$ cat config.mk
export PLATFORM = asap7
export DESIGN_NAME = memory_arbiter_rr
export DESIGN_NICKNAME = d
export VERILOG_FILES = /design/src/rtl/memory_arbiter_rr.sv
export SDC_FILE = /design/constraint.sdc
export NUM_CORES = 1
export LEC_CHECK = 0
export BUFFER_PORTS_ARGS = -buffer_cell BUFx2_ASAP7_75t_R
export CAP_MARGIN = 20
export CORE_AREA = 0.8 0.8 17 17.2
export CORNER = TC
export CTS_CLUSTER_SIZE = 30
export DETAILED_ROUTE_END_ITERATION = 8
export DIE_AREA = 0 0 17.8 18
export SLEW_MARGIN = 20
export SYNTH_ARGS = -nofsm -noshare
export SYNTH_HDL_FRONTEND = slang
export SYNTH_SLANG_ARGS = --single-unit
$ cat constraint.sdc
# times in ps, capacitances in fF
create_clock -name clock -period 275 [get_ports clock]
set_clock_uncertainty 20 [all_clocks]
set_input_delay 27.5 -clock clock [delete_from_list [all_inputs] [get_ports clock]]
set_output_delay 27.5 -clock clock [all_outputs]
set_load 2 [all_outputs]
$ cat src/rtl/memory_arbiter_rr.sv
// memory_arbiter_rr: shares one memory port among ACCESSOR_COUNT accessors.
// Arbitration is either fixed priority (lowest index wins) or round-robin.
// A grant is held while the winner keeps requesting, while memory_ready is
// high, or while the winner holds its lock. Every release passes through one
// IDLE cycle, and re-arbitration happens in that cycle.
module memory_arbiter_rr #(
    parameter int SIZE           = 32,
    parameter int ACCESSOR_COUNT = 4,
    parameter int PRIORITY_MODE  = 1,
    localparam int INDEX_SIZE    = (ACCESSOR_COUNT > 1) ? $clog2(ACCESSOR_COUNT) : 1
) (
    input  logic                           clock,
    input  logic                           reset,

    output logic                           memory_enable,
    output logic                           memory_operation,
    input  logic                           memory_ready,
    output logic [1:0]                     memory_data_size,
    output logic [SIZE-1:0]                memory_address,
    input  logic [SIZE-1:0]                memory_data_in,
    output logic [SIZE-1:0]                memory_data_out,

    input  logic [ACCESSOR_COUNT-1:0]      accessor_memory_enable,
    input  logic [ACCESSOR_COUNT-1:0]      accessor_memory_lock,
    input  logic [ACCESSOR_COUNT-1:0]      accessor_memory_operation,
    output logic [ACCESSOR_COUNT-1:0]      accessor_memory_ready,
    input  logic [2*ACCESSOR_COUNT-1:0]    accessor_memory_data_size,
    input  logic [SIZE*ACCESSOR_COUNT-1:0] accessor_memory_address,
    output logic [SIZE*ACCESSOR_COUNT-1:0] accessor_memory_data_in,
    input  logic [SIZE*ACCESSOR_COUNT-1:0] accessor_memory_data_out,

    output logic                           grant_valid,
    output logic [INDEX_SIZE-1:0]          grant_index
);

    typedef enum logic {
        IDLE    = 1'b0,
        GRANTED = 1'b1
    } state_t;

    state_t                state_q, state_d;
    logic                  grant_valid_q;
    logic [INDEX_SIZE-1:0] grant_index_q, grant_index_d;
    logic [INDEX_SIZE-1:0] rr_pointer_q, rr_pointer_d;

    logic                  any_request;
    logic [INDEX_SIZE-1:0] winner;
    logic                  found_lo, found_hi;
    logic [INDEX_SIZE-1:0] lo_index, hi_index;

    logic                  sel_enable;
    logic                  sel_lock;
    logic                  sel_operation;
    logic [1:0]            sel_data_size;
    logic [SIZE-1:0]       sel_address;
    logic [SIZE-1:0]       sel_data_out;

    assign any_request = |accessor_memory_enable;

    // Pick the winner among current requests.
    // Round-robin is done as two scans instead of a modulo walk: the first
    // requester above rr_pointer wins, otherwise the lowest requester overall
    // (the wrap-around case). Same order as starting at rr_pointer+1 mod N.
    always_comb begin
        found_lo = 1'b0;
        found_hi = 1'b0;
        lo_index = '0;
        hi_index = '0;
        for (int unsigned i = 0; i < ACCESSOR_COUNT; i++) begin
            if (accessor_memory_enable[i]) begin
                if (!found_lo) begin
                    found_lo = 1'b1;
                    lo_index = INDEX_SIZE'(i);
                end
                if (!found_hi && (INDEX_SIZE'(i) > rr_pointer_q)) begin
                    found_hi = 1'b1;
                    hi_index = INDEX_SIZE'(i);
                end
            end
        end
        if (PRIORITY_MODE == 0) begin
            winner = lo_index;
        end else begin
            winner = found_hi ? hi_index : lo_index;
        end
    end

    // Select the granted accessor's request signals; valid in both states.
    always_comb begin
        sel_enable    = 1'b0;
        sel_lock      = 1'b0;
        sel_operation = 1'b0;
        sel_data_size = '0;
        sel_address   = '0;
        sel_data_out  = '0;
        for (int unsigned i = 0; i < ACCESSOR_COUNT; i++) begin
            if (grant_index_q == INDEX_SIZE'(i)) begin
                sel_enable    = accessor_memory_enable[i];
                sel_lock      = accessor_memory_lock[i];
                sel_operation = accessor_memory_operation[i];
                sel_data_size = accessor_memory_data_size[2*i +: 2];
                sel_address   = accessor_memory_address[SIZE*i +: SIZE];
                sel_data_out  = accessor_memory_data_out[SIZE*i +: SIZE];
            end
        end
    end

    // Next-state decision for the grant FSM.
    always_comb begin
        state_d       = state_q;
        grant_index_d = grant_index_q;
        rr_pointer_d  = rr_pointer_q;
        case (state_q)
            IDLE: begin
                if (any_request) begin
                    state_d       = GRANTED;
                    grant_index_d = winner;
                    rr_pointer_d  = winner;
                end
            end
            GRANTED: begin
                if (!sel_enable && !memory_ready && !sel_lock) begin
                    state_d = IDLE;
                end
            end
            default: state_d = IDLE;
        endcase
    end

    // Grant FSM registers; reset leaves index 0 as first round-robin preference.
    always_ff @(posedge clock) begin
        if (reset) begin
            state_q       <= IDLE;
            grant_valid_q <= 1'b0;
            grant_index_q <= '0;
            rr_pointer_q  <= INDEX_SIZE'(ACCESSOR_COUNT - 1);
        end else begin
            state_q       <= state_d;
            grant_valid_q <= (state_d == GRANTED);
            grant_index_q <= grant_index_d;
            rr_pointer_q  <= rr_pointer_d;
        end
    end

    // Per-accessor ready routing and unconditional read-data broadcast.
    for (genvar g = 0; g < ACCESSOR_COUNT; g++) begin : g_accessor
        assign accessor_memory_ready[g] = (state_q == GRANTED) &&
                                          (grant_index_q == INDEX_SIZE'(g)) &&
                                          memory_ready;
        assign accessor_memory_data_in[SIZE*g +: SIZE] = memory_data_in;
    end

    assign memory_enable    = (state_q == GRANTED) && sel_enable;
    assign memory_operation = sel_operation;
    assign memory_data_size = sel_data_size;
    assign memory_address   = sel_address;
    assign memory_data_out  = sel_data_out;

    assign grant_valid = grant_valid_q;
    assign grant_index = grant_index_q;

endmodule
==> results of run 1 <==
[state kept, by name (all words and copies together), names as in the netlist]
signal,flops
grant_valid,1
rr_pointer_q,2
grant_index,2
[worst max-delay path, delay by kind of cell, from the launching register on]
family,cells,cell delay (ps)
compound gates,2,39
buf+inv,4,89
flops,1,73
simple gates,2,43
[where the power goes]
part / leakage, nW / switching, W / internal [W]
Clock: 0.426 / 0.00000880 / 0.0000229
Combinational: 77.1 / 0.000237 / 0.000374
Sequential: 1.29 / 0.00000403 / 0.0000267
[worst paths after layout]
path,from,end,slack (ps),depth (start not counted)
max,grant_index[0],memory_data_out[1],-65,8
min,reset,grant_index[1],6,4
max reg2reg,grant_index[0],grant_valid,0.7,7
min reg2reg,rr_pointer_q[0],rr_pointer_q[0],63,2
[cells in the mapped netlist (2+ instances only)]
cell type	count	area share, %
BUFx3	14	2.2
AND2x2	140	22
OR3x1	2	0.31
AND3x1	4	0.62
OA211x2	2	0.42
BUFx2	151	20
BUFx6f	4	1.0
OR2x2	70	11
DFFHQNx1	5	2.6
NAND2x1	6	0.94
BUFx4f	3	0.62
INVx1	11	0.86
OA21x2	71	13
BUFx12f	2	0.94
AO221x1	2	0.52
AO21x1	136	21
[cell families after synthesis]
family / after synthesis
AOI/OAI and AO/OA: 217
buffers and inverters: 187
DFF: 5
and+or+nand+nor: 225
[per-layer routing]
| metal | track usage [%] | up-vias | routed length [um] |
|---|---|---|---|
| M1 | - | 2392 | - |
| M2 | 16.2 | 2904 | 782 |
| M3 | 13.5 | 488 | 870 |
| M4 | 3.83 | 306 | 280 |
| M5 | 3.87 | 77 | 219 |
| M6 | 1.34 | 2 | 39 |
| M7 | 0 | - | 0 |
[stage by stage]
step / power (W) / hold WS (ps)
floorplan: 0.000468 / 2.21
global placement: 0.000582 / 19.8
detailed placement: 0.000584 / 19.3
CTS: 0.000672 / 5.55
global route: 0.000704 / 7.72
finish: 0.000674 / 5.75
[what timing repair did]
item,in CTS,in global routing
hold buffers,2,0
pin swaps,2,3
endpoints found under the hold margin,2,0
setup buffers,6,0
cloned,9,0
resized for setup,48,12
setup endpoints to repair,72,74
[cell type report]
type	instances	area, um^2	area share, %
Multi-Input combinational cell	442	41.0	51.6
Timing Repair Buffer	389	32.3	40.8
Tap cell	120	3.50	4.41
Sequential cell	5	1.50	1.89
Inverter	13	0.656	0.827
Clock buffer	4	0.379	0.478
==> key figures, run 1 <==
Finish
  • Fin area: 79.3 um^2
  • Non-filler cells, final: 973
  • Most frequent cells in the layout: BUFx2 (339), AO21x1 (136), AND2x2 (129), OA21x2 (71), OR2x2 (70)
  • Area grow syn2layout: 41.4%
  • Layout cell share with drive strength beyond 1: 80.3%
  • Fillers: 1305
  • Diode count: 0
  • Fin util: 30.3%
  • Fin nets: 1165
  • Commonest non-fill, non-tap cell in the layout: BUFx2

Die
  • Rows: 60
  • Die X: 17.8 um
  • Starting Density: 21.4%
  • Number of I/O pins: 514
  • Die height: 18 um
  • DIE AREA: 320 um^2
  • Core Area: 262 um^2

Power
  • Power Dens Cells: 8500 mW/mm^2
  • Worst-case vdd ir drop: 1.97 mV
  • Lkg Pwr: 78.8 nW

Critical path
  • Crit-path cells: BUFx12f, BUFx3, BUFx12f, AND2x2, AO21x1, OR2x2, OA21x2, BUFx2
  • Critical path type: flip-flop to primary output
  • Slowest stage delay, CP: 73 ps
  • Worst EP arrival: 293 ps
  • CP required: 228 ps
  • Critical Path Sink Type: primary output
  • Most frequent cell on the critical path: BUFx12f
  • Startpoint Class: flip-flop
  • CP max stage cell: DFFHQNx3
  • CP max FO: 7

Drt
  • DR WL/cell: 2.25 um
  • Routed wire length: 2190 um
  • Pre-antenna DRT Iters: 3
  • # DRC: 0
  • Detail Route Antenna Nets: 0
  • Starting DRT DRC Count: 91
  • Vias per cell: 6.34
  • Via count: 6169

Clock network
  • Clock sinks: 5
  • Insertion delay to the later sink of the worst-skew pair: 45 ps
  • Total clock buffers created by CTS: 3
  • Maximum clock path buffer count: 2
  • H-Tree Depth: 1
  • Clock tree root driver cell: BUFx4
  • Clk slew on worst S/H paths: 11 ps
  • CTS tree: built

Place
  • Routability cong.: 0.573
  • Inst Count DP: 952
  • Port Buffers: 353
  • HPWL Detailed: 1680 um
  • DP Worst Slack: -26.1 ps
  • Dpl cell area: 74.2 um^2

Yosys
  • Simple logic cell fraction of the synthesized area: 35.2%
  • Seq/Total Area, Yosys: 2.60%
  • Post-synthesis xor/xnor area fraction: 0%
  • Adder-cell share of the synthesized area: 0%
  • #FFs+latches synth: 5
  • Post-Syn Instances: 634
  • Async SR Flop Fraction: 0%
  • Post-Syn Nets: 945
  • Largest family of logic cells by synthesized area: compound AO/OA/AOI/OAI gates
  • Cell Area, Synth: 56.1 um^2
  • Ys flop type: DFFHQNx1
  • Avg Cell Area, Syn: 0.0885 um^2
  • Netlist cell types: 27
  • Complex-gate fraction of the synthesized area: 36.7%
  • Synth warn: 1

Timing
  • Slew Limit Fails: 0
  • Minimum clock period: 340 ps
  • # setup viols final: 72
  • Max Clk Rate: 2940 MHz
  • Slew Limit Headroom: 73.4%
  • RSZ-0062 raised after global routing: true
  • Worst Tran Pin Value: 85.2 ps
  • Worst setup margin: -65.3 ps
  • Final period util: 124%
  • Total negative slack: -4223 ps
  • Final hold viol count: 0

GRT
  • Gr usage total: 7.72%
  • Grt total ovfl: 0
  • Vias in the first global route: 6128
  • First-pass GRT wire length: 3170 um
  • Largest net degree at the start of global routing: 37

Status
  • Status: finished, violations left
  • Failing checks: negative setup slack

Flow run
  • Max Cap Viol: 0

Worst hold path
  • Type of the worst min-delay path: input port to flip-flop
No activity file was read; power rests on OpenSTA's default activity.
==> run 2, diff against run 1 <==
--- a/config.mk
+++ b/config.mk
@@ -7,11 +7,11 @@
 export LEC_CHECK = 0
 export BUFFER_PORTS_ARGS = -buffer_cell BUFx2_ASAP7_75t_R
 export CAP_MARGIN = 20
-export CORE_AREA = 0.8 0.8 17 17.2
+export CORE_AREA = 1 1 16.7 16.9
 export CORNER = TC
 export CTS_CLUSTER_SIZE = 30
 export DETAILED_ROUTE_END_ITERATION = 8
-export DIE_AREA = 0 0 17.8 18
+export DIE_AREA = 0 0 17.7 17.9
 export SLEW_MARGIN = 20
 export SYNTH_ARGS = -nofsm -noshare
 export SYNTH_HDL_FRONTEND = slang
==> key figures, run 2 (same netlist as run 1, synthesis figures left out) <==
Status
  • Status: finished, violations left
  • Failing checks: negative setup slack

Power
  • Power Dens Cells: 8250 mW/mm^2 (-2.9%)
  • Switching pwr: 0.000238 W (-4.8%)
  • Worst-case vdd ir drop: 1.78 mV (-9.9%)
  • Clock share of power: 5.1% (+0.4 points)
  • Net Sw Frac: 37.8% (+0.65 points)
  • Comb pwr share: 90.0% (-0.7 points)
  • Seq pwr share: 4.9% (+0.3 points)
  • Lkg Pwr: 72.9 nW (-7.4%)
  • Total internal power: 0.000392 W (-7.4%)

Clock network
  • Insertion delay to the later sink of the worst-skew pair: 45 ps (about the same)
  • Clk slew on worst S/H paths: 11 ps (about the same)
  • CTS tree: built
  • H-Tree Depth: 1 (unchanged)
  • Clock sinks: 5 (unchanged)
  • Clock tree root driver cell: BUFx4
  • Total clock buffers created by CTS: 3 (unchanged)
  • Maximum clock path buffer count: 2 (unchanged)

Drt
  • WL M3: 807 um (-7.2%)
  • Pre-antenna DRT Iters: 3 (unchanged)
  • Wl on M2: 712 um (-9.0%)
  • M4 WL: 288 um (+2.9%)
  • Starting DRT DRC Count: 114 (+25%)
  • Routed wire length: 2080 um (-5.1%)
  • Detail Route Antenna Nets: 0 (unchanged)
  • Via count: 5984 (-3.0%)
  • # DRC: 0 (unchanged)
  • Vias per cell: 6.21 (-2.0%)
  • DR WL/cell: 2.16 um (-4.1%)

Finish
  • Diode count: 0 (unchanged)
  • Fillers: 1247 (-4.4%)
  • Fin nets: 1159 (-0.52%)
  • Most frequent cells in the layout: BUFx2 (356), AND2x2 (137), AO21x1 (136), OA21x2 (71), OR2x2 (70)
  • Layout cell share with drive strength beyond 1: 80.2% (-0.14 points)
  • Commonest non-fill, non-tap cell in the layout: BUFx2
  • Area grow syn2layout: 36.3%
  • Fin util: 31.2% (+0.84 points)
  • Fin area: 76.4 um^2 (-3.6%)
  • Non-filler cells, final: 963 (-1.0%)

Timing
  • Slew Limit Headroom: 71.4% (-2.0 points)
  • Worst setup margin: -62.2 ps (+3.05 ps)
  • Final hold viol count: 0 (unchanged)
  • Minimum clock period: 337 ps (-3.05 ps)
  • # setup viols final: 70 (-2.8%)
  • Final period util: 123% (-1.1 points)
  • RSZ-0062 raised after global routing: true
  • Slew Limit Fails: 0 (unchanged)
  • Worst Tran Pin Value: 91.4 ps (+6.25 ps)
  • Max Clk Rate: 2970 MHz (+0.90%)

Flow run
  • Max Cap Viol: 0 (unchanged)

Critical path
  • CP required: 228 ps (about the same)
  • CP max stage cell: DFFHQNx3
  • Reg2reg setup slack: 18 ps (+17 ps)
  • Critical Path Sink Type: primary output
  • Startpoint Class: flip-flop
  • Worst EP arrival: 290 ps (-3 ps)
  • Critical path type: flip-flop to primary output
  • Crit-path cells: BUFx10, AND2x2, AO21x1, OR2x2, OA21x2, BUFx2
  • Slowest stage delay, CP: 76 ps (+2 ps)
  • CP max FO: 60 (+53)

Place
  • HPWL Detailed: 1730 um (+2.7%)
  • Routability cong.: 0.575 (+0.49%)
  • Dpl cell area: 74.4 um^2 (+0.35%)
  • Inst Count DP: 953 (+0.11%)
  • Port Buffers: 353 (unchanged)
  • DP Worst Slack: -13.5 ps (+12.6 ps)

GRT
  • First-pass GRT wire length: 3020 um (-4.7%)
  • Largest net degree at the start of global routing: 61 (+65%)
  • Gr usage total: 7.36% (-0.35 points)
  • Vias in the first global route: 5790 (-5.5%)
  • Grt total ovfl: 0 (unchanged)

Die
  • Rows: 58 (-3.3%)
  • Die height: 17.9 um (-0.56%)
  • DIE AREA: 317 um^2 (-1.1%)
  • Core Area: 245 um^2 (-6.2%)
  • Starting Density: 22.9% (+1.4 points)
  • Die X: 17.7 um (-0.56%)
  • Number of I/O pins: 514 (unchanged)

Worst hold path
  • Type of the worst min-delay path: input port to flip-flop
-- run 2: cell count changes in the layout (fill, tap and decap cells not counted), sizes merged --
cell	before	now
BUF	393	386
INV	13	14
-- run 2: final cells by class --
class                      count  area [um^2]  area share (%)
tap                          116         3.38            4.42
timing repair buffer         382         29.9            39.2
clock buffer                   4        0.379           0.496
sequential                     5         1.50            1.96
inverter                      13        0.671           0.877
multi-input combinational    442         40.5            53.0
timing repair inverter         1       0.0875           0.114
-- run 2: worst max-delay path, delay by kind of cell, from the launching register on --
kind	cells	cell delay, ps
AOI/OAI and AO/OA	2	38
DFF	1	76
and+or+nand+nor	2	56
buffers and inverters	2	63
-- run 2: path summary, 6_finish.rpt --
| kind | startpoint | endpoint | cells past startpoint |
|---|---|---|---|
| max | grant_index[0] | memory_address[7] | 6 |
| max reg2reg | grant_index[0] | grant_valid | 6 |
| min | reset | grant_index[1] | 4 |
| min reg2reg | rr_pointer_q[0] | rr_pointer_q[0] | 2 |
-- run 2: power groups by stage --
stage / logic [W] / clock network, W / registers (W)
floorplan: 0.000438 / 0 / 0.0000295
global route: 0.000595 / 0.0000335 / 0.0000312
finish: 0.000568 / 0.0000320 / 0.0000309
CTS: 0.000569 / 0.0000323 / 0.0000308
global placement: 0.000554 / 0 / 0.0000313
detailed placement: 0.000555 / 0 / 0.0000313
-- run 2: stage by stage --
stage | total power (W) | hold WS, ps | setup TNS [ps]
after detailed placement | 0.000586 | 19.4 | -705
after floorplan | 0.000468 | 2.21 | 0
after global placement | 0.000586 | 19.7 | -628
after global routing | 0.000660 | 6.67 | -4393
after CTS | 0.000632 | 5.40 | -3821
final | 0.000631 | 7.10 | -3796
-- run 2: repair_timing --
item / in CTS / in global routing
gates cloned: 1 / 0
hold buffers: 2 / 0
setup buffers: 3 / 0
endpoints found under the setup margin: 70 / 73
hold endpoints to repair: 2 / 0
resized for setup: 14 / 6
-- run 2: layer usage --
| metal | vias to the layer above | share of wire (%) | GRT usage (%) |
|---|---|---|---|
| M1 | 2380 | - | - |
| M2 | 2730 | 34 | 14.9 |
| M3 | 512 | 39 | 12.5 |
| M4 | 272 | 14 | 4.08 |
| M5 | 86 | 11 | 4.34 |
| M6 | 4 | 1.9 | 1.39 |
| M7 | - | 0 | 0 |
==> run 3, diff against run 2 <==
--- a/config.mk
+++ b/config.mk
@@ -16,3 +16,4 @@
 export SYNTH_ARGS = -nofsm -noshare
 export SYNTH_HDL_FRONTEND = slang
 export SYNTH_SLANG_ARGS = --single-unit
+export TNS_END_PERCENT = 50
==> key figures, run 3 (same netlist as run 1, synthesis figures left out) <==
Status
  • Status: finished, violations left
  • Failing checks: negative setup slack

Drt
  • Vias per cell: 6.22 (+0.11%)
  • Detail Route Antenna Nets: 0 (unchanged)
  • Pre-antenna DRT Iters: 3 (unchanged)
  • DR WL/cell: 2.20 um (+2.0%)
  • Via count: 6003 (+0.32%)
  • # DRC: 0 (unchanged)
  • Routed wire length: 2130 um (+2.2%)
  • Starting DRT DRC Count: 94 (-18%)

Place
  • Dpl cell area: 74.4 um^2 (unchanged)
  • HPWL Detailed: 1730 um (unchanged)
  • Port Buffers: 353 (unchanged)
  • Inst Count DP: 953 (unchanged)
  • Routability cong.: 0.575 (unchanged)

Power
  • Total internal power: 0.000403 W (+2.8%)
  • Total power: 0.000646 W (+2.4%)
  • Clock share of power: 5.0% (about the same)
  • Comb pwr share: 90.3% (+0.3 points)
  • Worst-case vdd ir drop: 1.83 mV (+2.6%)
  • Switching pwr: 0.000243 W (+1.9%)
  • Power Dens Cells: 8340 mW/mm^2 (+1.0%)
  • Net Sw Frac: 37.6% (-0.19 points)
  • Lkg Pwr: 75.3 nW (+3.2%)
  • Seq pwr share: 4.8% (about the same)

Timing
  • Final hold viol count: 0 (unchanged)
  • Worst Tran Pin Value: 90.4 ps (-1.00 ps)
  • Slew Limit Headroom: 71.7% (+0.31 points)
  • Final period util: 122% (-0.83 points)
  • Slew Limit Fails: 0 (unchanged)
  • RSZ-0062 raised after global routing: true
  • Max Clk Rate: 2990 MHz (+0.68%)
  • Minimum clock period: 335 ps (-2.28 ps)
  • # setup viols final: 72 (+2.9%)
  • Worst setup margin: -60.0 ps (+2.28 ps)

Critical path
  • CP top delay family: flip-flops
  • Reg2Reg Depth: 6 (unchanged)
  • Crit. path cell count: 7 (+1)
  • RR Startpoint: grant_index[0]
  • Crit path buffers/inverters: 3 (+1)
  • Critical path type: flip-flop to primary output
  • CP max FO: 18 (-70%)
  • Worst setup startpoint: grant_index[0]
  • CP required: 228 ps (about the same)
  • Slowest stage delay, CP: 76 ps (about the same)
  • Critical Path Sink Type: primary output
  • Crit-path cells: BUFx6f, BUFx6f, AND2x2, AO21x1, OR2x2, OA21x2, BUFx2
  • CP max stage cell: DFFHQNx3
  • Startpoint Class: flip-flop
  • Most frequent cell on the critical path: BUFx6f
  • Worst EP arrival: 287 ps (-2 ps)

Flow run
  • Max Cap Viol: 0 (unchanged)

Die
  • Die X: 17.7 um (unchanged)
  • Starting Density: 22.9% (unchanged)
  • Core Area: 245 um^2 (unchanged)
  • DIE AREA: 317 um^2 (unchanged)
  • Rows: 58 (unchanged)
  • Die height: 17.9 um (unchanged)
  • Number of I/O pins: 514 (unchanged)

Worst hold path
  • Type of the worst min-delay path: input port to flip-flop
  • Min-Delay Startpoint: reset
  • Worst hold stages: 4 (unchanged)

Clock network
  • Clk slew on worst S/H paths: 11 ps (about the same)
  • Insertion delay to the later sink of the worst-skew pair: 45 ps (about the same)
  • Maximum clock path buffer count: 2 (unchanged)
  • Total clock buffers created by CTS: 3 (unchanged)
  • Clock tree root driver cell: BUFx4
  • H-Tree Depth: 1 (unchanged)
  • CTS tree: built
  • Clock sinks: 5 (unchanged)

GRT
  • Vias in the first global route: 5761 (-0.50%)
  • Largest net degree at the start of global routing: 61 (unchanged)
  • First-pass GRT wire length: 3000 um (-0.70%)
  • Gr usage total: 7.31% (-0.056 points)
  • Grt total ovfl: 0 (unchanged)

Finish
  • Diode count: 0 (unchanged)
  • Fin util: 31.6% (+0.43 points)
  • Most frequent cells in the layout: BUFx2 (355), AO21x1 (136), AND2x2 (135), OA21x2 (71), OR2x2 (70)
  • Commonest non-fill, non-tap cell in the layout: BUFx2
  • Layout cell share with drive strength beyond 1: 80.2% (about the same)
  • Fin area: 77.5 um^2 (+1.4%)
  • Fin nets: 1161 (+0.17%)
  • Fillers: 1245 (-0.16%)
  • Area grow syn2layout: 38.2%
  • Non-filler cells, final: 965 (+0.21%)
run 3: worst reg2reg max path: stages, from the launching register on:
cell and delay, ps:
DFFHQNx3 76, BUFx4f 30, INVx8 16, BUFx6f 29, AND2x2 22, OA33x2 26, OA31x2 26
run 3: power groups by stage:
stage / Clock, W / Sequential (W) / Combinational (W)
floorplan: 0 / 0.0000295 / 0.000438
global placement: 0 / 0.0000313 / 0.000554
detailed placement: 0 / 0.0000313 / 0.000555
CTS: 0.0000323 / 0.0000308 / 0.000565
global route: 0.0000335 / 0.0000313 / 0.000610
finish: 0.0000320 / 0.0000309 / 0.000583
run 3: final timing paths:
path / slack (ps) / to
worst max-delay path: -60 / memory_data_out[2]
worst min-delay path: 7 / grant_index[1]
worst max register to register: 19 / grant_valid
worst min register to register: 64 / rr_pointer_q[0]
run 3: layout make-up:
| cell class | instances | area (um^2) | share of cell area (%) |
|---|---|---|---|
| flip-flops and latches | 5 | 1.50 | 1.94 |
| multi-input cells | 442 | 40.6 | 52.4 |
| repair buffers | 385 | 30.9 | 39.9 |
| well taps | 116 | 3.38 | 4.36 |
| clock buffers | 4 | 0.379 | 0.489 |
| inverters | 13 | 0.700 | 0.903 |
run 3: what timing repair did:
item,CTS,global route
pin swaps,0,1
setup buffers,1,1
resized for setup,12,21
hold endpoints to repair,2,0
hold buffers,2,0
setup endpoints to repair,70,73
cloned,0,4
run 3: stage by stage:
stage	setup TNS, ps	hold WS, ps	worst slack (ps)
finish	-3759	6.87	-60.0
global route	-4366	6.67	-69.7
CTS	-3847	5.40	-59.5
detailed placement	-705	19.4	-13.5
global placement	-628	19.7	-12.5
floorplan	0	2.21	35.1
run 3: per-layer routing:
metal	GRT usage [%]	up-vias	wire length [um]
M4	4.03	272	288
M5	4.33	86	234
M6	1.39	4	40
M3	12.4	522	815
M7	0	-	0
M2	14.8	2735	747
M1	-	2384	-
